Note: the PDK is modified. The flow below ran on ASAP7 with modified .lib files, in which the cells' delays, pin capacitances and power were randomly rescaled. The results are therefore not those of the original ASAP7. The other PDK files (.lef, .gds, wire RC) are unchanged.

===== config.mk =====
export PLATFORM = asap7
export DESIGN_NAME = sat_up_intlv_ctrl
export DESIGN_NICKNAME = d
export VERILOG_FILES = /design/src/rtl/sat_up_intlv_ctrl.sv
export SDC_FILE = /design/constraint.sdc
export NUM_CORES = 1
export LEC_CHECK = 0
export ABC_AREA = 1
export BC_NLDM_LIB_FILES = /design/modified/asap7sc7p5t_AO_RVT_FF_nldm_211120.lib /design/modified/asap7sc7p5t_INVBUF_RVT_FF_nldm_220122.lib /design/modified/asap7sc7p5t_OA_RVT_FF_nldm_211120.lib /design/modified/asap7sc7p5t_SIMPLE_RVT_FF_nldm_211120.lib /design/modified/asap7sc7p5t_SEQ_RVT_FF_nldm_220123.lib
export BUFFER_PORTS_ARGS = -buffer_cell BUFx2_ASAP7_75t_R
export CAP_MARGIN = 20
export CORE_MARGIN = 1.5
export CORE_UTILIZATION = 55
export CORNER = BC
export CTS_BUF_LIST = BUFx8_ASAP7_75t_R
export CTS_CLUSTER_SIZE = 14
export DETAILED_ROUTE_END_ITERATION = 16
export HOLD_SLACK_MARGIN = 12.0
export PLACE_DENSITY = 0.76
export SETUP_SLACK_MARGIN = 40.0
export SLEW_MARGIN = 20
export SYNTH_ARGS = -nofsm -noshare
export SYNTH_HDL_FRONTEND = slang
export SYNTH_SLANG_ARGS = --single-unit

===== constraint.sdc =====
# times in ps, capacitances in fF
create_clock -name clk_i -period 340 [get_ports clk_i]
set_input_delay 34 -clock clk_i [delete_from_list [all_inputs] [get_ports clk_i]]
set_output_delay 34 -clock clk_i [all_outputs]
set_load 5 [all_outputs]

===== src/rtl/sat_up_intlv_ctrl.sv =====
// -----------------------------------------------------------------------------
// sat_up_intlv_ctrl
//
// Per-frame controller for the SAT-UPLINK block interleaver. A frame starts
// with a link ID, which is registered and driven to an external length lookup.
// After the lookup latency the frame length is captured. The interleaver RAM
// is then written linearly (m_len symbols) and read back column-major over a
// COLS-wide matrix. Matrix cells beyond the frame length are skipped with
// one bubble cycle each.
//
// Ports
//   clk_i          clock
//   rst_i          asynchronous, active-high reset
//   start_i        frame start pulse (honoured in IDLE only)
//   link_id_i      link ID, sampled with start_i
//   lut_link_id_o  registered link ID driven to the length lookup
//   lut_m_len_i    frame length returned by the lookup (0 = unsupported ID)
//   wr_valid_i     input symbol valid
//   wr_en_o        RAM write strobe
//   wr_addr_o      RAM write address
//   rd_ready_i     downstream can accept a symbol
//   rd_en_o        RAM read strobe
//   rd_addr_o      RAM read address
//   rd_last_o      qualifies the final read of the frame
//   busy_o         high whenever the controller is not idle
//   done_o         one-cycle pulse at frame completion
//   err_o          one-cycle pulse when the lookup returns length 0
//
// States
//   S_IDLE   | waiting for start_i
//   S_LOOKUP | waiting LUT_LAT clocks for the length lookup, then capture
//   S_WRITE  | linear RAM write of len_q symbols
//   S_READ   | column-major pruned RAM read of len_q symbols
//   S_DONE   | one terminating cycle: done_o, or err_o if len_q is 0
// -----------------------------------------------------------------------------
module sat_up_intlv_ctrl #(
    parameter int COLS    = 32,
    parameter int LEN_W   = 13,
    parameter int LUT_LAT = 2
) (
    input  logic             clk_i,
    input  logic             rst_i,
    input  logic             start_i,
    input  logic [5:0]       link_id_i,
    output logic [5:0]       lut_link_id_o,
    input  logic [LEN_W-1:0] lut_m_len_i,
    input  logic             wr_valid_i,
    output logic             wr_en_o,
    output logic [LEN_W-1:0] wr_addr_o,
    input  logic             rd_ready_i,
    output logic             rd_en_o,
    output logic [LEN_W-1:0] rd_addr_o,
    output logic             rd_last_o,
    output logic             busy_o,
    output logic             done_o,
    output logic             err_o
);

    localparam int C_W  = $clog2(COLS);
    localparam int R_W  = LEN_W - C_W;
    localparam int LK_W = (LUT_LAT < 1) ? 1 : $clog2(LUT_LAT + 1);

    typedef enum logic [2:0] {
        S_IDLE   = 3'd0,
        S_LOOKUP = 3'd1,
        S_WRITE  = 3'd2,
        S_READ   = 3'd3,
        S_DONE   = 3'd4
    } state_t;

    state_t           state_q, state_d;
    logic [LK_W-1:0]  lk_cnt_q;
    logic [LEN_W-1:0] len_q;
    logic [R_W-1:0]   last_row_q;
    logic [LEN_W-1:0] wcnt_q;
    logic [LEN_W-1:0] rcnt_q;
    logic [R_W-1:0]   r_q;
    logic [C_W-1:0]   c_q;
    logic [5:0]       lut_link_id_q;

    logic [LEN_W-1:0] len_m1;
    logic [LEN_W-1:0] cand;
    logic             pruned;
    logic             lk_hit;
    logic             wr_fire;
    logic             wr_fin;
    logic             rd_fire;
    logic             rd_fin;
    logic [R_W:0]     rows_d;
    logic [R_W-1:0]   last_row_d;

    assign len_m1 = len_q - LEN_W'(1);
    assign lk_hit = (lk_cnt_q == LK_W'(LUT_LAT));

    // Row-major RAM address of the current matrix cell: r*COLS + c.
    assign cand   = {r_q, c_q};
    assign pruned = (cand >= len_q);

    assign wr_fire = (state_q == S_WRITE) && wr_valid_i;
    assign wr_fin  = wr_fire && (wcnt_q == len_m1);
    assign rd_fire = (state_q == S_READ) && !pruned && rd_ready_i;
    assign rd_fin  = rd_fire && (rcnt_q == len_m1);

    // rows = ceil(len/COLS) from a shift plus a remainder test. Only rows-1
    // is kept: it is the wrap point of the row counter and always fits R_W
    // bits, whereas rows itself can need one more bit.
    assign rows_d     = (R_W+1)'(lut_m_len_i >> C_W)
                      + (R_W+1)'(|lut_m_len_i[C_W-1:0]);
    assign last_row_d = R_W'(rows_d - (R_W+1)'(1));

    // State register
    always_ff @(posedge clk_i or posedge rst_i) begin
        if (rst_i) begin
            state_q <= S_IDLE;
        end else begin
            state_q <= state_d;
        end
    end

    // Next-state logic
    always_comb begin
        state_d = state_q;
        case (state_q)
            S_IDLE: begin
                if (start_i) state_d = S_LOOKUP;
            end
            S_LOOKUP: begin
                if (lk_hit) begin
                    // A zero length still passes through S_DONE so that
                    // err_o is seen while busy_o is high.
                    state_d = (lut_m_len_i == '0) ? S_DONE : S_WRITE;
                end
            end
            S_WRITE: begin
                if (wr_fin) state_d = S_READ;
            end
            S_READ: begin
                if (rd_fin) state_d = S_DONE;
            end
            S_DONE: begin
                state_d = S_IDLE;
            end
            default: begin
                state_d = S_IDLE;
            end
        endcase
    end

    // Output logic
    always_comb begin
        busy_o    = 1'b0;
        wr_en_o   = 1'b0;
        rd_en_o   = 1'b0;
        rd_last_o = 1'b0;
        done_o    = 1'b0;
        err_o     = 1'b0;
        case (state_q)
            S_LOOKUP: begin
                busy_o = 1'b1;
            end
            S_WRITE: begin
                busy_o  = 1'b1;
                wr_en_o = wr_fire;
            end
            S_READ: begin
                busy_o    = 1'b1;
                rd_en_o   = rd_fire;
                rd_last_o = rd_fin;
            end
            S_DONE: begin
                busy_o = 1'b1;
                done_o = (len_q != '0);
                err_o  = (len_q == '0);
            end
            default: begin
                busy_o = 1'b0;
            end
        endcase
    end

    assign lut_link_id_o = lut_link_id_q;
    assign wr_addr_o     = wcnt_q;
    assign rd_addr_o     = cand;

    // Datapath: lookup counter, length capture, write/read pointers
    always_ff @(posedge clk_i or posedge rst_i) begin
        if (rst_i) begin
            lk_cnt_q      <= '0;
            len_q         <= '0;
            last_row_q    <= '0;
            wcnt_q        <= '0;
            rcnt_q        <= '0;
            r_q           <= '0;
            c_q           <= '0;
            lut_link_id_q <= '0;
        end else begin
            case (state_q)
                S_IDLE: begin
                    if (start_i) begin
                        lut_link_id_q <= link_id_i;
                        lk_cnt_q      <= '0;
                        len_q         <= '0;
                        last_row_q    <= '0;
                        wcnt_q        <= '0;
                        rcnt_q        <= '0;
                        r_q           <= '0;
                        c_q           <= '0;
                    end
                end
                S_LOOKUP: begin
                    if (lk_hit) begin
                        len_q      <= lut_m_len_i;
                        last_row_q <= last_row_d;
                    end else begin
                        lk_cnt_q <= lk_cnt_q + LK_W'(1);
                    end
                end
                S_WRITE: begin
                    if (wr_fire) wcnt_q <= wcnt_q + LEN_W'(1);
                end
                S_READ: begin
                    if (rd_fire) rcnt_q <= rcnt_q + LEN_W'(1);
                    // A pruned cell costs one bubble and is skipped without
                    // waiting for rd_ready_i; a real cell waits for its read.
                    if (rd_fire || pruned) begin
                        if (r_q == last_row_q) begin
                            r_q <= '0;
                            c_q <= c_q + C_W'(1);
                        end else begin
                            r_q <= r_q + R_W'(1);
                        end
                    end
                end
                default: begin
                end
            endcase
        end
    end

endmodule

===== asap7_excerpts/config.mk =====
# From asap7/config.mk (excerpt)
# A value set with ?= is a default, which the design's own settings replace.
export DONT_USE_CELLS          = *x1p*_ASAP7* *xp*_ASAP7*
export DONT_USE_CELLS          += SDF* ICG*
export IO_PLACER_H             ?= M4
export IO_PLACER_V             ?= M5
export PLACE_DENSITY ?= 0.60
export MIN_ROUTING_LAYER       ?= M2
export MIN_CLK_ROUTING_LAYER   ?= M4
export MAX_ROUTING_LAYER       ?= M7

===== asap7_excerpts/tech.lef =====
# From asap7/lef/asap7_tech_1x_201209.lef (excerpt)
LAYER M1
  TYPE ROUTING ;
  DIRECTION VERTICAL ;
  PITCH 0.036 ;
  WIDTH 0.018 ;
END M1
LAYER M2
  TYPE ROUTING ;
  DIRECTION HORIZONTAL ;
  WIDTH 0.018 ;
  PITCH 0.045 0.036 ;
END M2
LAYER M3
  TYPE ROUTING ;
  DIRECTION VERTICAL ;
  PITCH 0.036 ;
  WIDTH 0.018 ;
END M3
LAYER M4
  TYPE ROUTING ;
  DIRECTION HORIZONTAL ;
  PITCH 0.048 ;
  WIDTH 0.024 ;
END M4
LAYER M5
  TYPE ROUTING ;
  DIRECTION VERTICAL ;
  PITCH 0.048 ;
  WIDTH 0.024 ;
END M5
LAYER M6
  TYPE ROUTING ;
  DIRECTION HORIZONTAL ;
  PITCH 0.064 ;
  WIDTH 0.032 ;
END M6
LAYER M7
  TYPE ROUTING ;
  DIRECTION VERTICAL ;
  PITCH 0.064 ;
  WIDTH 0.032 ;
  TYPE ROUTING ;
  DIRECTION VERTICAL ;
END M7
# From asap7/lef/asap7sc7p5t_28_R_1x_220121a.lef (excerpt)
SITE asap7sc7p5t
  CLASS CORE ;
  SIZE 0.054 BY 0.270 ;
END asap7sc7p5t

===== asap7_excerpts/setRC.tcl =====
# From asap7/setRC.tcl (excerpt)
# Resistance in kohm and capacitance in fF, per um of wire. Final timing uses extracted values instead.
set_layer_rc -layer M2 -resistance 4.62311E-02 -capacitance 1.84542E-01
set_layer_rc -layer M3 -resistance 3.63251E-02 -capacitance 1.53955E-01
set_layer_rc -layer M4 -resistance 2.03083E-02 -capacitance 1.89434E-01
set_layer_rc -layer M5 -resistance 1.93005E-02 -capacitance 1.71593E-01
set_layer_rc -layer M6 -resistance 1.18619E-02 -capacitance 1.76146E-01
set_layer_rc -layer M7 -resistance 1.25311E-02 -capacitance 1.47030E-01
set_wire_rc -signal -resistance 3.23151E-02 -capacitance 1.73323E-01
set_wire_rc -clock -resistance 5.13971E-02 -capacitance 1.44549E-01

===== asap7_excerpts/modified/cells.lib =====
/* modified .lib: these are not the original PDK's values */
/* An excerpt, not the whole library; the values are the modified ones that the flow read. Cells:
   for some kinds of gate, the type with the most total area after synthesis (run 1). It also covers
   part of the worst setup path after synthesis (run 1). Delay tables are given for some arcs of
   that path, cut to the rows and columns near its slews and loads. The other tables are samples,
   cut to their first index points. All files have the units and conditions of the first. Other
   cells, attributes and tables are omitted. */
/* /design/modified/asap7sc7p5t_AO_RVT_FF_nldm_211120.lib (modified) */
library (asap7sc7p5t_AO_RVT_FF_nldm_211120) {
  delay_model : table_lookup;
  capacitive_load_unit (1,ff);
  leakage_power_unit : "1pW";
  time_unit : "1ps";
  voltage_unit : "1V";
  nom_voltage : 0.77;
  lu_table_template (delay_template_7x7_x1) {
    variable_1 : input_net_transition;
    variable_2 : total_output_net_capacitance;
  }
  power_lut_template (power_template_7x7_x1) {
    variable_1 : input_transition_time;
    variable_2 : total_output_net_capacitance;
  }
  cell (AO21x1_ASAP7_75t_R) {
    area : 0.08748;
    leakage_power () {
      value : 116.461;
    }
    pin (Y) {
      direction : output;
      function : "(A1 * A2) + (B)";
      timing () {
        related_pin : "A1";
        timing_sense : positive_unate;
        timing_type : combinational;
        cell_rise (delay_template_7x7_x1) {
          index_1 ("5, 10, 20");
          index_2 ("0.72, 1.44");
          values ( \
            "7.13719, 8.45385", \
            "7.64539, 8.96419", \
            "8.48679, 9.82972" \
          );
        }
      }
      internal_power () {
        related_pin : "B";
        when : "(!A1 * !A2)";
        rise_power (power_template_7x7_x1) {
          index_1 ("5, 10");
          index_2 ("0.72, 1.44, 2.88");
          values ( \
            "0.143247, 0.149986, 0.155831", \
            "0.136369, 0.141915, 0.147964" \
          );
        }
      }
    }
    pin (A1) {
      direction : input;
      capacitance : 0.471206;
      rise_capacitance : 0.471206;
      fall_capacitance : 0.464814;
    }
    pin (A2) {
      direction : input;
      capacitance : 0.481971;
      rise_capacitance : 0.481971;
      fall_capacitance : 0.481841;
    }
    pin (B) {
      direction : input;
      capacitance : 0.482192;
      rise_capacitance : 0.476382;
      fall_capacitance : 0.482192;
    }
  }
}
/* /design/modified/asap7sc7p5t_INVBUF_RVT_FF_nldm_220122.lib (modified) */
library (asap7sc7p5t_INVBUF_RVT_FF_nldm_211120) {
  lu_table_template (delay_template_7x7_x1) {
    variable_1 : input_net_transition;
    variable_2 : total_output_net_capacitance;
  }
  cell (BUFx2_ASAP7_75t_R) {
    area : 0.0729;
    leakage_power () {
      value : 140.905;
    }
    pin (Y) {
      direction : output;
      function : "A";
    }
    pin (A) {
      direction : input;
      capacitance : 0.542419;
      rise_capacitance : 0.542419;
      fall_capacitance : 0.542104;
    }
  }
  cell (BUFx6f_ASAP7_75t_R) {
    area : 0.1458;
    pin (Y) {
      direction : output;
      function : "A";
      timing () {
        related_pin : "A";
        timing_sense : positive_unate;
        timing_type : combinational;
        cell_fall (delay_template_7x7_x1) {
          index_1 ("10, 20");
          index_2 ("5.76, 11.52");
          values ( \
            "10.1892, 12.0666", \
            "12.2976, 14.1406" \
          );
        }
      }
    }
    pin (A) {
      direction : input;
      capacitance : 1.25317;
      rise_capacitance : 1.25317;
      fall_capacitance : 1.24984;
    }
  }
  cell (INVx1_ASAP7_75t_R) {
    area : 0.04374;
    leakage_power () {
      value : 29.0284;
    }
    pin (Y) {
      direction : output;
      function : "!A";
    }
    pin (A) {
      direction : input;
      capacitance : 0.581159;
      rise_capacitance : 0.581126;
      fall_capacitance : 0.581159;
    }
  }
  cell (INVx2_ASAP7_75t_R) {
    area : 0.05832;
    pin (Y) {
      direction : output;
      function : "!A";
      timing () {
        related_pin : "A";
        timing_sense : negative_unate;
        timing_type : combinational;
        cell_fall (delay_template_7x7_x1) {
          index_1 ("20, 40");
          index_2 ("2.88, 5.76");
          values ( \
            "10.9287, 15.7076", \
            "14.0169, 20.3978" \
          );
        }
      }
    }
    pin (A) {
      direction : input;
      capacitance : 1.12238;
      rise_capacitance : 1.12157;
      fall_capacitance : 1.12238;
    }
  }
}
/* /design/modified/asap7sc7p5t_OA_RVT_FF_nldm_211120.lib (modified) */
library (asap7sc7p5t_OA_RVT_FF_nldm_211120) {
  lu_table_template (delay_template_7x7_x1) {
    variable_1 : input_net_transition;
    variable_2 : total_output_net_capacitance;
  }
  cell (OAI21x1_ASAP7_75t_R) {
    area : 0.11664;
    leakage_power () {
      value : 82.4171;
    }
    pin (Y) {
      direction : output;
      function : "(!A1 * !A2) + (!B)";
      timing () {
        related_pin : "A1";
        timing_sense : negative_unate;
        timing_type : combinational;
        cell_rise (delay_template_7x7_x1) {
          index_1 ("5, 10");
          index_2 ("0.72, 1.44");
          values ( \
            "5.64183, 7.05963", \
            "6.75584, 8.1514" \
          );
        }
      }
    }
    pin (A1) {
      direction : input;
      capacitance : 1.07811;
      rise_capacitance : 1.07811;
      fall_capacitance : 1.06568;
    }
    pin (A2) {
      direction : input;
      capacitance : 0.93866;
      rise_capacitance : 0.937521;
      fall_capacitance : 0.93866;
    }
    pin (B) {
      direction : input;
      capacitance : 1.19963;
      rise_capacitance : 1.19909;
      fall_capacitance : 1.19963;
    }
  }
}
/* /design/modified/asap7sc7p5t_SIMPLE_RVT_FF_nldm_211120.lib (modified) */
library (asap7sc7p5t_SIMPLE_RVT_FF_nldm_250407) {
  lu_table_template (delay_template_7x7) {
    variable_1 : input_net_transition;
    variable_2 : total_output_net_capacitance;
  }
  power_lut_template (power_template_7x7) {
    variable_1 : input_transition_time;
    variable_2 : total_output_net_capacitance;
  }
  cell (AND3x1_ASAP7_75t_R) {
    area : 0.08748;
    cell_leakage_power : 80.6029;
    leakage_power () {
      value : 80.6029;
    }
    pin (Y) {
      direction : output;
      function : "(A * B * C)";
      timing () {
        related_pin : "A";
        timing_sense : positive_unate;
        timing_type : combinational;
        cell_rise (delay_template_7x7) {
          index_1 ("5, 10, 20");
          index_2 ("0.72, 1.44");
          values ( \
            "16.0344, 18.6404", \
            "17.3127, 19.9042", \
            "19.8466, 22.4517" \
          );
        }
      }
    }
    pin (A) {
      direction : input;
      capacitance : 0.535724;
      rise_capacitance : 0.534986;
      fall_capacitance : 0.535724;
    }
    pin (B) {
      direction : input;
      capacitance : 0.502207;
      rise_capacitance : 0.502207;
      fall_capacitance : 0.493046;
    }
    pin (C) {
      direction : input;
      capacitance : 0.529242;
      rise_capacitance : 0.529242;
      fall_capacitance : 0.519452;
    }
  }
  cell (NAND2x1_ASAP7_75t_R) {
    area : 0.08748;
    cell_leakage_power : 116.836;
    leakage_power () {
      value : 116.836;
    }
    pin (Y) {
      direction : output;
      function : "(!A) + (!B)";
    }
    pin (A) {
      direction : input;
      capacitance : 1.02503;
      rise_capacitance : 1.02503;
      fall_capacitance : 0.993044;
    }
    pin (B) {
      direction : input;
      capacitance : 1.02652;
      rise_capacitance : 1.02499;
      fall_capacitance : 1.02652;
    }
  }
  cell (NAND2x2_ASAP7_75t_R) {
    area : 0.1458;
    pin (Y) {
      direction : output;
      function : "(!A) + (!B)";
      timing () {
        related_pin : "A";
        timing_sense : negative_unate;
        timing_type : combinational;
        cell_rise (delay_template_7x7) {
          index_1 ("5, 10, 20, 40, 80");
          index_2 ("2.88, 5.76, 11.52");
          values ( \
            "8.35909, 11.7272, 18.3495", \
            "9.78551, 13.1751, 19.8177", \
            "12.6032, 16.1395, 22.8029", \
            "16.7719, 21.3833, 28.8246", \
            "22.8328, 28.895, 38.6451" \
          );
        }
      }
    }
    pin (A) {
      direction : input;
      capacitance : 1.99414;
      rise_capacitance : 1.99414;
      fall_capacitance : 1.93438;
    }
    pin (B) {
      direction : input;
      capacitance : 2.11067;
      rise_capacitance : 2.10705;
      fall_capacitance : 2.11067;
    }
  }
  cell (NOR2x1_ASAP7_75t_R) {
    area : 0.08748;
    cell_leakage_power : 42.6618;
    leakage_power () {
      value : 42.6618;
    }
    pin (Y) {
      direction : output;
      function : "(!A * !B)";
    }
    pin (A) {
      direction : input;
      capacitance : 0.871552;
      rise_capacitance : 0.8422;
      fall_capacitance : 0.871552;
    }
    pin (B) {
      direction : input;
      capacitance : 0.883352;
      rise_capacitance : 0.883352;
      fall_capacitance : 0.881784;
    }
  }
  cell (NOR2x2_ASAP7_75t_R) {
    area : 0.1458;
    pin (Y) {
      direction : output;
      function : "(!A * !B)";
      timing () {
        related_pin : "B";
        timing_sense : negative_unate;
        timing_type : combinational;
        cell_fall (delay_template_7x7) {
          index_1 ("5, 10, 20, 40");
          index_2 ("1.44, 2.88, 5.76");
          values ( \
            "6.45494, 8.47881, 12.3119", \
            "7.92777, 10.1054, 13.983", \
            "9.82849, 12.7083, 17.3215", \
            "12.3716, 16.1151, 22.1462" \
          );
        }
      }
    }
    pin (A) {
      direction : input;
      capacitance : 1.68665;
      rise_capacitance : 1.63102;
      fall_capacitance : 1.68665;
    }
    pin (B) {
      direction : input;
      capacitance : 1.78126;
      rise_capacitance : 1.78126;
      fall_capacitance : 1.77789;
    }
  }
  cell (NOR3x2_ASAP7_75t_R) {
    area : 0.2916;
    pin (Y) {
      direction : output;
      function : "(!A * !B * !C)";
      timing () {
        related_pin : "A";
        timing_sense : negative_unate;
        timing_type : combinational;
        cell_fall (delay_template_7x7) {
          index_1 ("20, 40");
          index_2 ("1.44, 2.88, 5.76");
          values ( \
            "11.2742, 14.0521, 18.5836", \
            "14.1578, 17.7491, 23.6254" \
          );
        }
      }
    }
    pin (A) {
      direction : input;
      capacitance : 2.32038;
      rise_capacitance : 2.32038;
      fall_capacitance : 2.31196;
    }
    pin (B) {
      direction : input;
      capacitance : 2.26835;
      rise_capacitance : 2.18903;
      fall_capacitance : 2.26835;
    }
    pin (C) {
      direction : input;
      capacitance : 2.1055;
      rise_capacitance : 2.01994;
      fall_capacitance : 2.1055;
    }
  }
  cell (OR5x1_ASAP7_75t_R) {
    area : 0.11664;
    cell_leakage_power : 88.3326;
    leakage_power () {
      value : 88.3326;
    }
    pin (Y) {
      direction : output;
      function : "(A) + (B) + (C) + (D) + (E)";
      timing () {
        related_pin : "A";
        timing_sense : positive_unate;
        timing_type : combinational;
        cell_rise (delay_template_7x7) {
          index_1 ("5, 10, 20");
          index_2 ("0.72, 1.44");
          values ( \
            "12.0656, 14.2213", \
            "13.5945, 15.7499", \
            "16.1235, 18.3021" \
          );
        }
      }
    }
    pin (A) {
      direction : input;
      capacitance : 0.459545;
      rise_capacitance : 0.459545;
      fall_capacitance : 0.458003;
    }
    pin (B) {
      direction : input;
      capacitance : 0.423207;
      rise_capacitance : 0.413978;
      fall_capacitance : 0.423207;
    }
    pin (C) {
      direction : input;
      capacitance : 0.421584;
      rise_capacitance : 0.411907;
      fall_capacitance : 0.421584;
    }
    pin (D) {
      direction : input;
      capacitance : 0.421913;
      rise_capacitance : 0.411484;
      fall_capacitance : 0.421913;
    }
    pin (E) {
      direction : input;
      capacitance : 0.454936;
      rise_capacitance : 0.443843;
      fall_capacitance : 0.454936;
    }
  }
  cell (TIEHIx1_ASAP7_75t_R) {
    area : 0.04374;
    cell_leakage_power : 0.890791;
    leakage_power () {
      value : 0.890791;
    }
    pin (H) {
      direction : output;
      function : "1";
    }
  }
  cell (XOR2x2_ASAP7_75t_R) {
    area : 0.16038;
    cell_leakage_power : 167.183;
    leakage_power () {
      value : 167.183;
    }
    pin (Y) {
      direction : output;
      function : "(A * !B) + (!A * B)";
      timing () {
        related_pin : "A";
        timing_sense : non_unate;
        timing_type : combinational;
        cell_rise (delay_template_7x7) {
          index_1 ("5, 10, 20, 40");
          index_2 ("1.44, 2.88");
          values ( \
            "16.1949, 18.0074", \
            "17.2236, 19.039", \
            "19.0127, 20.8297", \
            "21.6581, 23.4607" \
          );
        }
      }
      internal_power () {
        related_pin : "B";
        rise_power (power_template_7x7) {
          index_1 ("5, 10, 20");
          index_2 ("1.44, 2.88");
          values ( \
            "0.971398, 0.981543", \
            "0.9622, 0.974395", \
            "0.95699, 0.968431" \
          );
        }
      }
    }
    pin (A) {
      direction : input;
      capacitance : 0.91616;
      rise_capacitance : 0.845221;
      fall_capacitance : 0.91616;
    }
    pin (B) {
      direction : input;
      capacitance : 0.995201;
      rise_capacitance : 0.995201;
      fall_capacitance : 0.989184;
    }
  }
}
/* /design/modified/asap7sc7p5t_SEQ_RVT_FF_nldm_220123.lib (modified) */
library (asap7sc7p5t_SEQ_RVT_FF_nldm_220123) {
  lu_table_template (delay_template_7x7) {
    variable_1 : input_net_transition;
    variable_2 : total_output_net_capacitance;
  }
  power_lut_template (passive_power_template_7x1) {
    variable_1 : input_transition_time;
  }
  cell (DFFASRHQNx1_ASAP7_75t_R) {
    area : 0.37908;
    leakage_power () {
      value : 287.913;
    }
    pin (QN) {
      direction : output;
      function : "IQN";
      timing () {
        related_pin : "CLK";
        timing_sense : non_unate;
        timing_type : rising_edge;
        cell_fall (delay_template_7x7) {
          index_1 ("5, 10");
          index_2 ("0.72, 1.44");
          values ( \
            "24.1048, 26.6909", \
            "25.116, 27.7054" \
          );
        }
      }
    }
    pin (CLK) {
      direction : input;
      capacitance : 0.407553;
      rise_capacitance : 0.407553;
      fall_capacitance : 0.407396;
      internal_power () {
        when : "(!D * !RESETN * !SETN * !QN)";
        rise_power (passive_power_template_7x1) {
          index_1 ("5, 10, 20");
          values ( \
            "0.270945, 0.267025, 0.263227" \
          );
        }
      }
    }
    pin (D) {
      direction : input;
      capacitance : 0.504977;
      rise_capacitance : 0.504977;
      fall_capacitance : 0.502614;
    }
    pin (RESETN) {
      direction : input;
      capacitance : 0.650356;
      rise_capacitance : 0.650356;
      fall_capacitance : 0.648245;
    }
    pin (SETN) {
      direction : input;
      capacitance : 0.943213;
      rise_capacitance : 0.941309;
      fall_capacitance : 0.943213;
    }
    ff (IQN,IQNN) {
      clear : "!SETN";
      clocked_on : "CLK";
      next_state : "!D";
      preset : "!RESETN";
    }
  }
}

(results with the modified .lib)
# Word level (Yosys, flattened, before mapping)
# Index checks and enable logic that the tools add are counted.
dict set report op_classes {
  n_addsub 8
  mul 0
  div_mod_pow 0
  magnitude_cmp 1
  eq_ne 17
  n_shift 0
  n_mux 32
  bitwise 0
  n_reduce_logical 24
}
# op count
set op_table {}
lappend op_table {{$pmux 13 s2} 3}
lappend op_table {{$mux 13} 4}
lappend op_table {{$mux 8} 4}
lappend op_table {{$pmux 8 s2} 2}
lappend op_table {{$add 13x1->13 const B} 2}
lappend op_table {{$eq 13x13->1} 2}
lappend op_table {{$logic_not 13->1} 2}
lappend op_table {{$mux 3} 5}
lappend op_table {{$mux 5} 3}
lappend op_table {{$reduce_and 3->1} 5}
lappend op_table {{$ne 2x2->1 const B} 7}
lappend op_table {{$ge 13x13->1} 1}
lappend op_table {{$reduce_bool 13->1} 1}
lappend op_table {{$sub 13x1->13 const B} 1}
lappend op_table {{$pmux 3 s4} 1}
lappend op_table {{$pmux 5 s2} 1}
lappend op_table {{$add 8x1->8} 1}
lappend op_table {{$add 8x1->8 const B} 1}
lappend op_table {{$eq 8x8->1} 1}
lappend op_table {{$reduce_and 4->1} 2}
lappend op_table {{$sub 8x1->8 const B} 1}
lappend op_table {{$eq 3x2->1 const B} 2}
lappend op_table {{$mux 1} 6}
lappend op_table {{$reduce_bool 2->1} 3}
lappend op_table {{other kinds (15)} 21}
dict set report word_totals {
  reg_bits 71
  latch_bits 0
  mem_bits_rw 0
  romBits 0
  inputBits 24
  out_inout_bits 38
  word_cells 91
  n_memories 0
}

# Longest topological paths before layout
# Gate-level depths: netlist (run 1).
dict set report depth {
  depth_word 7
  ltp_mapped 14
  depth_no_buf 13
}

# Worst setup path before layout (run 1)
# OpenSTA, ideal clock, no wires.
dict set report synth_path {
  path_kind {register to output}
  startpoint {register len_q[0]}
  endpoint {output rd_last_o}
  arrival_time_ps 170.7
  required_ps 306.0
  slack_ps 135.3
  stages_incl_launch_ff 11
  n_path_buf 1
  cell_sequence {DFFASRHQNx1 > BUFx6f > NAND2x2 > NOR2x2 > NAND2x2 > NOR3x2 > XOR2x2 > XOR2x2 > NOR2x2 > NAND3x1 > INVx2}
}
dict set report synth_between {
  elab_chain_len 6
  elab_cells_between_ends 8
  classes_between {1 x add/sub; 1 x order compare; 1 x eq/ne; 1 x mux; 4 x reduce/logical}
}
# item line_no
set synth_rtl {}
lappend synth_rtl {{start, declared} 73} ;# logic [LEN_W-1:0] len_q;
lappend synth_rtl {{start signal, assigned} 212} ;# len_q <= lut_m_len_i;
lappend synth_rtl {{branches (longest 4 deep; another with $sub 13x1->13)} --}
lappend synth_rtl {{$logic_and 1x1->1 (*)} 102} ;# assign rd_fin = rd_fire && (rcnt_q == len_m1);
lappend synth_rtl {{$mux 1 (*)} 157} ;# case (state_q)
lappend synth_rtl {{end, declared} 53} ;# output logic rd_last_o,
# Mark *: on every way between the ends.

# Final worst setup path (run 1)
# Same ends and word-level chain as after synthesis.

# Use of the excerpt's cells after synthesis (run 1)
# cell count area_um2
set synth_cells_by_type {}
lappend synth_cells_by_type {DFFASRHQNx1 71 26.915}
lappend synth_cells_by_type {XOR2x2 37 5.934}
lappend synth_cells_by_type {AO21x1 57 4.986}
lappend synth_cells_by_type {NAND2x1 55 4.811}
lappend synth_cells_by_type {INVx1 83 3.630}
lappend synth_cells_by_type {NOR2x1 32 2.799}
lappend synth_cells_by_type {OAI21x1 23 2.683}
lappend synth_cells_by_type {AND3x1 22 1.925}
lappend synth_cells_by_type {NAND2x2 10 1.458}
lappend synth_cells_by_type {NOR2x2 9 1.312}
lappend synth_cells_by_type {BUFx2 16 1.166}
lappend synth_cells_by_type {INVx2 10 0.583}
lappend synth_cells_by_type {OR5x1 4 0.467}
lappend synth_cells_by_type {BUFx6f 3 0.437}
lappend synth_cells_by_type {NOR3x2 1 0.292}
lappend synth_cells_by_type {TIEHIx1 1 0.044}
lappend synth_cells_by_type {{types not in the excerpt (28)} 179 23.853}
lappend synth_cells_by_type {total 613 83.296}

# Cell delays on the worst setup path before layout (run 1)
# OpenSTA, ideal clock, no wires.
dict set report synth_launch {
  path_kind {register to output}
  launch_clock_arrival_ps 0.0
}
# cell arc edges input_slew_ps load_cap_fF cell_delay_ps
set synth_arcs {}
lappend synth_arcs {DFFASRHQNx1 {CLK -> QN} {rise -> fall} 0.0 1.25 25.0}
lappend synth_arcs {BUFx6f {A -> Y} {fall -> fall} 11.8 7.29 11.1}
lappend synth_arcs {NAND2x2 {A -> Y} {fall -> rise} 6.6 6.24 12.7}
lappend synth_arcs {NOR2x2 {B -> Y} {rise -> fall} 20.5 4.64 15.6}
lappend synth_arcs {NAND2x2 {A -> Y} {fall -> rise} 20.0 8.47 19.3}
lappend synth_arcs {NOR3x2 {A -> Y} {rise -> fall} 27.5 3.39 16.3}
lappend synth_arcs {XOR2x2 {A -> Y} {fall -> rise} 21.2 1.69 19.5}
lappend synth_arcs {XOR2x2 {A -> Y} {rise -> rise} 6.8 1.78 17.0}
lappend synth_arcs {NOR2x2 {B -> Y} {rise -> fall} 7.0 1.35 6.9}
lappend synth_arcs {NAND3x1 {A -> Y} {fall -> rise} 10.4 2.64 12.3}
lappend synth_arcs {INVx2 {A -> Y} {rise -> fall} 22.4 5.00 15.0}
dict set report synth_capture {
  arrival_time_ps 170.7
  required_ps 306.0
  slack_ps 135.3
}

(results with the modified .lib)
==> reports/qor.csv, run 1 <==
stage,metric,value,unit
run_status,status,"complete, no violations",
yosys,Syn Std Cell Area,83.3,µm²
power_and_ir_drop,Psw,0.117,mW
placement,number of port buffers,61,
sta,final hold violation count,0,
yosys,register area share after synthesis,32.3,%
placement,DP HPWL,1.38,mm
yosys,asr flop ratio synth,100,%
detailed_routing,drt drc,0,
power_and_ir_drop,Clk pwr share,49.3,%
die,initial core utilization,55.9,%
grt,pin count of the biggest net entering global routing,72,
clocking,Post-CTS Setup Inserts,0,
layout,"commonest non-fill, non-tap cell in the layout",INVx1,
detailed_routing,ANT nets after route,0,
sta,RSZ-0062 raised after global routing,false,
clocking,later-pin clock latency in the skew report,27,ps
power_and_ir_drop,LEAKAGE,75.7,nW
sta,Setup TNS Final,0,ps
layout,Final nets,756,
grt,first-pass GRT wire length,2.69,mm
sta,max_slew headroom,72.7,%
die,DIE WIDTH,15.3,µm
setup_path,"Req. time, crit path",306,ps
setup_path,CP max FO,7,
sta,Final setup viols,0,
yosys,Mapped Avg Cell Area,0.136,µm²
detailed_routing,vias per cell,6.95,
clocking,Clock Sinks,71,
sta,Final Slew Violations,0,
sta,PnR worst setup slack,80.8,ps
layout,proportion of layout cells with a drive suffix above 1,27.6,%
power_and_ir_drop,post-layout total power,0.399,mW
die,area of the core,149,µm²
yosys,synth warn,1,
power_and_ir_drop,Net Sw Frac,29.3,%
setup_path,Critical Path AT,225,ps
power_and_ir_drop,Power per Cell Area,4260,mW/mm²
die,I/O pin count,62,
layout,most frequent cells in the layout,"86 x INVx1, 71 x DFFASRHQNx1, 71 x TIEHIx1, 62 x BUFx2, 57 x AO21x1",
grt,vias in the first global route,5337,
detailed_routing,initial DRC count,135,
sta,Final Skew,1.64,ps
sta,min Tclk post-route,259,ps
power_and_ir_drop,combinational share of power,6.9,%
detailed_routing,routed via count,5743,
sta,actual slew at the worst max-slew pin,87.5,ps
die,chip height,15.3,µm
clocking,CTS root buffer,BUFx8,
min_path,min-delay worst type,in2reg,
layout,synth-to-layout area growth,12.7,%
sta,achievable clock frequency,3860,MHz
yosys,"Primary FF master, synth",DFFASRHQNx1,
setup_path,Startpoint Class,flip-flop,
placement,pre-CTS setup slack,109,ps
die,row cnt,45,
detailed_routing,Wirelength per Cell,2.06,µm
grt,GRT Overall Usage,9.13,%
yosys,distinct cell type count after synthesis,44,
clocking,clk buf depth,2,
power_and_ir_drop,VDD IR max,1860,µV
layout,Antenna Cells,0,
clocking,Max H-tree Level,3,
clocking,TritonCTS Buffers,9,
die,die area,234,µm²
yosys,Yosys reg bits,71,
detailed_routing,WL final,1.70,mm
yosys,Gate Count Post-Synth,613,
layout,fin util,63.0,%
run,maxcap violations,0,
clocking,clock-pin slew on the worst setup and hold paths,7,ps
clocking,CTS tree,built,
placement,GP Congestion,0.557,
power_and_ir_drop,sequential share of power,43.7,%
detailed_routing,Detailed Routing Iterations Pass 1,4,
sta,final period utilization,76.2,%
clocking,cts repair resizes,0,
layout,Fill cells,802,
setup_path,kind of critical path,reg2out,
setup_path,crit end category,output pin,
power_and_ir_drop,cell-internal power,0.282,mW
grt,Overflow after GRT,0,
## worst max-delay path, stage by stage (launching register included)
cell         delay, ps
DFFASRHQNx1         41
NAND2x2             21
NOR2x2              17
NAND2x2             20
NOR3x2              18
XOR2x2              20
XOR2x2              17
NOR2x2               7
NAND3x1             13
INVx2                6
BUFx2               13
## power by group through the flow
stage,clock network (mW),logic (mW),registers (mW)
after global routing,0.208,0.0298,0.174
after floorplan,0,0.0163,0.178
final,0.197,0.0278,0.175
after global placement,0,0.0246,0.178
after detailed placement,0,0.0248,0.178
after CTS,0.199,0.0248,0.175
## cell type report
type                       instances  area [µm²]  share of cell area [%]
sequential                        71        26.9                    28.7
clock buffer                      10        1.75                    1.86
clock inverter                     5       0.233                   0.249
inverter                         100        4.80                    5.11
timing repair buffer              64        5.16                    5.50
tap                               90        2.62                    2.80
multi-input combinational        415        49.3                    52.5
tie                               71        3.11                    3.31
## per-stage QoR
step	hold WS [ps]	cell area [µm²]	cells
floorplan	23.8	86.4	683
global placement	24.5	91.1	808
detailed placement	24.8	91.1	808
CTS	14.7	93.1	823
global route	14.6	93.8	826
finish	16.2	93.8	826
## kinds of logic (layout without fill, tap and decap cells)
family                    count (synthesis)  in the layout  synth area share (%)
AOI/OAI and AO/OA                       185            185                  26.3
and+or+nand+nor                         175            175                  22.2
buffers and inverters                   126            179                  8.51
DFF                                      71             71                  32.3
xor gates and xnor gates                 55             55                  10.7
other                                     1             71                0.0525
## what timing repair did
action / CTS / global route
hold buffers: 0 / 1
setup endpoints to repair: 0 / 0
hold endpoints to repair: 0 / 3
## path summary, 6_finish.rpt
path | start | end | slack (ps) | cells after the start
max | len_q[0] | rd_last_o | 81 | 10
min | lut_m_len_i[0] | len_q[0] | 16 | 2
max reg2reg | state_q[1] | rcnt_q[10] | 113 | 8
min reg2reg | last_row_q[1] | last_row_q[1] | 25 | 1
max in group asynchronous | rst_i | wr_addr_o[5] | 270 | 5
min in group asynchronous | rst_i | last_row_q[5] | 19 | 3
## cell usage after synthesis (13+ instances only)
master,count,area share [%]
AND2x2,13,1.4
AND3x1,22,2.3
AO21x1,57,6.0
AOI211x1,20,4.2
AOI21x1,34,4.8
BUFx2,16,1.4
DFFASRHQNx1,71,32
INVx1,83,4.4
NAND2x1,55,5.8
NAND3x1,14,2.7
NOR2x1,32,3.4
OA21x2,14,1.7
OAI21x1,23,3.2
XNOR2x2,14,2.7
XOR2x2,37,7.1
## layer usage
metal / up-vias / routed length [µm] / global-route usage, %
M1: 2187 / - / -
M2: 3238 / 616 / 20.0
M3: 273 / 894 / 19.5
M4: 45 / 143 / 2.04
M5: 0 / 48 / 2.56
M6: 0 / 0 / 0
M7: - / 0 / 0
## state kept, by name, summed over array words and instances, names as in the netlist, 3 cells and up
register / flops
len_q: 13
rcnt_q: 13
wr_addr_o: 13
last_row_q: 8
r_q: 8
lut_link_id_o: 6
c_q: 5
state_q: 3
(Power assumes the default switching activity.)
==> inputs of run 2 (changes only) <==
- clock period: 340 -> 250 ps (I/O delays scaled with it)
(results with the modified .lib)
==> run 2 against run 1 <==
Effect of this change: design area increased by 5.1%; clock skew fell by 0.17 ps; total power is 45% higher; sequential cell count unchanged; clock power increased by 53%; setup slack worse by 44 ps.
==> reports/qor.csv, run 2 (same netlist as run 1, synthesis figures left out) <==
stage,metric,value,unit,change
clocking,clock-pin slew on the worst setup and hold paths,8,ps,was 7 ps
clocking,CTS tree,built,,unchanged
die,row cnt,45,,unchanged
grt,GRT Overall Usage,9.33,%,was 9.13%
setup_path,"Req. time, crit path",225,ps,was 306 ps
detailed_routing,initial DRC count,131,,was 135
min_path,Worst Hold Path EP,lut_link_id_o[5],,was len_q[0]
sta,final hold violation count,0,,unchanged
clocking,CTS root buffer,BUFx8,,unchanged
layout,Antenna Cells,0,,unchanged
die,area of the core,149,µm²,unchanged
layout,fin util,66.2,%,was 63.0%
sta,Final setup viols,0,,unchanged
detailed_routing,WL M4,162,µm,was 143 µm
power_and_ir_drop,Power per Cell Area,5860,mW/mm²,was 4260 mW/mm²
layout,Final nets,807,,was 756
placement,GP Congestion,0.557,,unchanged
sta,Hold Slack,14.5,ps,was 16.2 ps
layout,storage element area,26.9,µm²,unchanged
setup_path,R2R setup slack,47,ps,was 113 ps
detailed_routing,Detailed Routing Iterations Pass 1,4,,unchanged
clocking,later-pin clock latency in the skew report,27,ps,about the same
grt,vias in the first global route,5609,,was 5337
setup_path,kind of critical path,reg2out,,unchanged
run,maxcap violations,0,,unchanged
die,chip height,15.3,µm,unchanged
clocking,Max H-tree Level,3,,unchanged
sta,Final Skew,1.47,ps,was 1.64 ps
detailed_routing,ANT nets after route,0,,unchanged
setup_path,FF-to-FF path depth,6,,was 8
detailed_routing,routed via count,6000,,was 5743
setup_path,crit end category,output pin,,unchanged
layout,"commonest non-fill, non-tap cell in the layout",INVx1,,unchanged
clocking,TritonCTS Buffers,9,,unchanged
detailed_routing,WL final,1.74,mm,was 1.70 mm
grt,pin count of the biggest net entering global routing,44,,was 72
setup_path,R2R Path Start,state_q[0],,was state_q[1]
setup_path,CP max FO,7,,unchanged
sta,max_slew headroom,68.7,%,was 72.7%
grt,first-pass GRT wire length,2.75,mm,was 2.69 mm
sta,achievable clock frequency,4690,MHz,
die,DIE WIDTH,15.3,µm,unchanged
grt,Overflow after GRT,0,,unchanged
placement,DP HPWL,1.41,mm,was 1.38 mm
detailed_routing,M3 WL,906,µm,was 894 µm
power_and_ir_drop,combinational share of power,6.7,%,was 6.9%
placement,number of port buffers,61,,unchanged
setup_path,Critical Path AT,188,ps,was 225 ps
power_and_ir_drop,LEAKAGE,86.5,nW,was 75.7 nW
power_and_ir_drop,Psw,0.167,mW,was 0.117 mW
sta,final period utilization,85.4,%,
power_and_ir_drop,sequential share of power,41.1,%,was 43.7%
power_and_ir_drop,VDD IR max,2360,µV,was 1860 µV
sta,actual slew at the worst max-slew pin,100,ps,was 87.5 ps
sta,Setup TNS Final,0,ps,unchanged
setup_path,Startpoint Class,flip-flop,,unchanged
layout,Finished Cell Area,98.6,µm²,was 93.8 µm²
die,I/O pin count,62,,unchanged
layout,footprint of the multi-input gates,49.5,µm²,was 49.3 µm²
setup_path,reg2reg end,len_q[2],,was rcnt_q[10]
clocking,clk buf depth,2,,unchanged
min_path,hold_sp,link_id_i[5],,was lut_m_len_i[0]
layout,proportion of layout cells with a drive suffix above 1,33.6,%,was 27.6%
detailed_routing,Wirelength per Cell,1.98,µm,was 2.06 µm
detailed_routing,vias per cell,6.83,,was 6.95
placement,Placed Instance Area,91.9,µm²,was 91.1 µm²
layout,Fill cells,788,,was 802
die,initial core utilization,55.9,%,unchanged
clocking,Clock Sinks,71,,unchanged
detailed_routing,drt drc,0,,unchanged
min_path,min-delay worst type,in2reg,,unchanged
power_and_ir_drop,cell-internal power,0.410,mW,was 0.282 mW
min_path,hold depth,3,,was 2
run_status,status,"complete, no violations",,unchanged
power_and_ir_drop,Net Sw Frac,28.9,%,was 29.3%
detailed_routing,M2 Wirelength,624,µm,was 616 µm
sta,min Tclk post-route,213,ps,
layout,synth-to-layout area growth,18.4,%,was 12.7%
sta,RSZ-0062 raised after global routing,true,,was false
layout,most frequent cells in the layout,"80 x INVx1, 74 x BUFx2, 71 x DFFASRHQNx1, 71 x TIEHIx1, 57 x AO21x1",,"was 86 x INVx1, 71 x DFFASRHQNx1, 71 x TIEHIx1, 62 x BUFx2, 57 x AO21x1"
die,die area,234,µm²,unchanged
sta,Final Slew Violations,0,,unchanged
power_and_ir_drop,Clk pwr share,52.2,%,was 49.3%
==> run 2: worst max-delay path by stage <==
stage,from,endpoint,slack [ps]
floorplan,len_q[0],rd_last_o,54
global placement,len_q[1],rd_last_o,34
detailed placement,len_q[1],rd_last_o,32
CTS,len_q[1],rd_last_o,33
global route,len_q[6],rd_last_o,28
finish,len_q[1],rd_last_o,37
==> run 2: what timing repair did <==
action                                  CTS  global route
hold buffers                             14             0
pin swaps                                 6             5
endpoints found under the hold margin    14             0
setup buffers                            20            12
resized for setup                         5             7
endpoints found under the setup margin    3             3
==> run 2: worst max-delay path: stages, from the launching register on <==
cell and delay (ps):
DFFASRHQNx1 31, NAND2x2 11, BUFx6f 10, NOR2x2 8
BUFx6f 12, NAND2x2 7, XOR2x1 14, NAND2x1 11
AOI211x1 9, INVx2 8, NOR2x2 8, NAND3x1 11
INVx2 8, BUFx6f 9
==> run 2: layer usage <==
layer / share of wire, % / vias to the layer above / GRT usage (%)
M7: 0 / - / 0
M6: 0 / 0 / 0
M5: 2.6 / 0 / 2.05
M4: 9.3 / 49 / 2.54
M3: 52 / 339 / 20.3
M2: 36 / 3325 / 20.2
M1: - / 2287 / -
==> run 2: area by class of cell <==
type	count	area share, %
Multi-Input combinational cell	415	50.2
Inverter	100	4.92
Clock buffer	12	2.13
Sequential cell	71	27.3
Tie cell	71	3.15
Clock inverter	4	0.237
Tap cell	90	2.66
Timing Repair Buffer	115	9.40
==> run 2: metrics by stage <==
step	cells	worst slack (ps)	power (mW)
after global routing	878	28.5	0.599
after detailed placement	816	31.6	0.275
after floorplan	683	54.3	0.264
after global placement	816	34.4	0.275
after CTS	866	33.4	0.580
final	878	36.6	0.578
==> run 2: power by group through the flow <==
stage | logic [mW] | clock network (mW) | registers, mW
finish | 0.0386 | 0.302 | 0.237
global route | 0.0414 | 0.320 | 0.237
CTS | 0.0381 | 0.304 | 0.238
detailed placement | 0.0344 | 0 | 0.241
global placement | 0.0341 | 0 | 0.241
floorplan | 0.0222 | 0 | 0.242
==> inputs of run 3 (changes only) <==
- CELL_PAD_IN_SITES_DETAIL_PLACEMENT: default -> 1
- CELL_PAD_IN_SITES_GLOBAL_PLACEMENT: default -> 2
- CORE_UTILIZATION: 55 -> 41
- PLACE_DENSITY: 0.76 -> 0.82
(results with the modified .lib)
==> run 3 against run 2 <==
Effect of this change: cell count increased by 1.9%; hold slack got worse by 1.7 ps; sequential share of layout area decreased by 0.080 points; routed wire length increased by 13%.
==> reports/qor.csv, run 3 (same netlist as run 1, synthesis figures left out) <==
stage,metric,value,unit,change
clocking,CTS tree,built,,unchanged
layout,"commonest non-fill, non-tap cell in the layout",INVx1,,unchanged
setup_path,"Req. time, crit path",225,ps,about the same
sta,Setup TNS Final,0,ps,unchanged
die,chip height,17.3,µm,was 15.3 µm
sta,achievable clock frequency,4630,MHz,was 4690 MHz
detailed_routing,drt drc,0,,unchanged
min_path,min-delay worst type,in2reg,,unchanged
power_and_ir_drop,combinational share of power,6.9,%,was 6.7%
sta,max_slew headroom,59.6,%,was 68.7%
power_and_ir_drop,VDD IR max,3600,µV,was 2360 µV
grt,Overflow after GRT,0,,unchanged
grt,M2 GRT Util,17.6,%,was 20.2%
sta,final hold violation count,0,,unchanged
grt,pin count of the biggest net entering global routing,72,,was 44
setup_path,crit end category,output pin,,unchanged
clocking,CTS root buffer,BUFx8,,unchanged
run_status,status,"complete, no violations",,unchanged
power_and_ir_drop,Psw,0.171,mW,was 0.167 mW
setup_path,CP max FO,5,,was 7
setup_path,Startpoint Class,flip-flop,,unchanged
sta,actual slew at the worst max-slew pin,129,ps,was 100 ps
clocking,TritonCTS Buffers,9,,unchanged
sta,Final setup viols,0,,unchanged
detailed_routing,WL final,1.96,mm,was 1.74 mm
detailed_routing,routed via count,6020,,was 6000
clocking,clock-pin slew on the worst setup and hold paths,9,ps,was 8 ps
detailed_routing,initial DRC count,101,,was 131
layout,Antenna Cells,0,,unchanged
grt,M3 usage,17.4,%,was 20.3%
layout,most frequent cells in the layout,"80 x INVx1, 74 x BUFx2, 71 x DFFASRHQNx1, 71 x TIEHIx1, 57 x AO21x1",,unchanged
die,initial core utilization,41.8,%,was 55.9%
sta,RSZ-0062 raised after global routing,true,,unchanged
power_and_ir_drop,sequential share of power,42.6,%,was 41.1%
layout,storage element area,26.9,µm²,unchanged
clocking,clk buf depth,2,,unchanged
power_and_ir_drop,post-layout total power,0.557,mW,was 0.578 mW
sta,Final Slew Violations,0,,unchanged
placement,DP HPWL,1.58,mm,was 1.41 mm
die,row cnt,52,,was 45
layout,proportion of layout cells with a drive suffix above 1,33.6,%,about the same
die,die area,298,µm²,was 234 µm²
power_and_ir_drop,Power per Cell Area,5630,mW/mm²,was 5860 mW/mm²
sta,min Tclk post-route,216,ps,was 213 ps
layout,Fill cells,1354,,was 788
layout,synth-to-layout area growth,18.7,%,was 18.4%
sta,final period utilization,86.3,%,was 85.4%
grt,first-pass GRT wire length,3.08,mm,was 2.75 mm
layout,Finished Layout Cells,895,,was 878
die,DIE WIDTH,17.3,µm,was 15.3 µm
sta,Final Skew,2.83,ps,was 1.47 ps
grt,GR peak layer,M2,,was M3
grt,GRT Overall Usage,8.01,%,was 9.33%
detailed_routing,Detailed Routing Iterations Pass 1,3,,was 4
grt,vias in the first global route,5814,,was 5609
placement,number of port buffers,61,,unchanged
clocking,Clock Sinks,71,,unchanged
detailed_routing,Wirelength per Cell,2.19,µm,was 1.98 µm
die,I/O pin count,62,,unchanged
grt,M4 Usage GRT,2.01,%,was 2.54%
power_and_ir_drop,Clk pwr share,50.4,%,was 52.2%
clocking,later-pin clock latency in the skew report,28,ps,was 27 ps
clocking,Max H-tree Level,3,,unchanged
power_and_ir_drop,cell-internal power,0.386,mW,was 0.410 mW
placement,GP Congestion,0.550,,was 0.557
detailed_routing,vias per cell,6.73,,was 6.83
die,area of the core,199,µm²,was 149 µm²
power_and_ir_drop,Net Sw Frac,30.7,%,was 28.9%
setup_path,kind of critical path,reg2out,,unchanged
run,maxcap violations,0,,unchanged
setup_path,Critical Path AT,191,ps,was 188 ps
detailed_routing,ANT nets after route,0,,unchanged
layout,footprint of the multi-input gates,49.4,µm²,was 49.5 µm²
placement,Inst Count DP,831,,was 816
power_and_ir_drop,LEAKAGE,86.6,nW,was 86.5 nW
layout,Final nets,811,,was 807
==> run 3: cell count changes in the layout (fill, tap and decap cells not counted), sizes merged <==
cell / before / now
BUF: 127 / 129
INV: 104 / 105
==> run 3: worst max-delay path, cell delays in order (launching register included) <==
cell,delay (ps)
DFFASRHQNx1,38
INVx2,19
NOR2x1,11
BUFx3,12
AND3x1,19
NAND2x1,19
AOI211x1,10
NAND3x2,13
INVx2,7
BUFx6f,9
==> run 3: layout make-up <==
type / instances / area share (%)
multi-input combinational: 415 / 50.0
clock buffer: 10 / 1.77
tie: 71 / 3.14
clock inverter: 5 / 0.310
inverter: 100 / 4.91
tap: 104 / 3.07
sequential: 71 / 27.2
timing repair buffer: 119 / 9.61
==> run 3: what timing repair did <==
item / in CTS / in global routing
endpoints found under the hold margin: 14 / 0
gates resized for setup: 6 / 2
setup endpoints to repair: 3 / 13
hold buffers: 14 / 0
pin swaps: 8 / 8
setup buffers: 22 / 13
==> run 3: power groups by stage <==
stage          Sequential (mW)  Combinational [mW]  Clock (mW)
6_report                 0.237              0.0387       0.281
5_1_grt                  0.237              0.0416       0.298
4_1_cts                  0.238              0.0383       0.284
3_5_place_dp             0.241              0.0345           0
3_3_place_gp             0.241              0.0343           0
2_1_floorplan            0.242              0.0222           0
==> run 3: final timing paths <==
kind                       cells after the start       endpoint  slack, ps      startpoint
max                                            9      rd_last_o         34      state_q[2]
min                                            3       len_q[1]         13  lut_m_len_i[1]
max reg2reg                                    8         r_q[6]         49      state_q[0]
min reg2reg                                    1  last_row_q[1]         25   last_row_q[1]
max in group asynchronous                      3     rcnt_q[10]        189           rst_i
min in group asynchronous                      3         c_q[1]         22           rst_i
==> run 3: stage by stage <==
| step | area [µm²] | util [%] | worst slack [ps] | hold WS (ps) |
|---|---|---|---|---|
| global route | 98.9 | 49.6 | 26.2 | 12.1 |
| global placement | 92.3 | 46.3 | 32.5 | 24.5 |
| CTS | 97.7 | 49.0 | 25.8 | 13.2 |
| finish | 98.9 | 49.6 | 34.2 | 12.8 |
| detailed placement | 92.3 | 46.3 | 28.3 | 24.9 |
| floorplan | 86.4 | - | 54.3 | 23.8 |
==> run 3: per-layer routing <==
layer / up-vias / wire (µm)
M1: 2293 / -
M4: 41 / 108
M7: - / 0
M5: 0 / 40
M3: 230 / 1030
M2: 3456 / 787
M6: 0 / 0
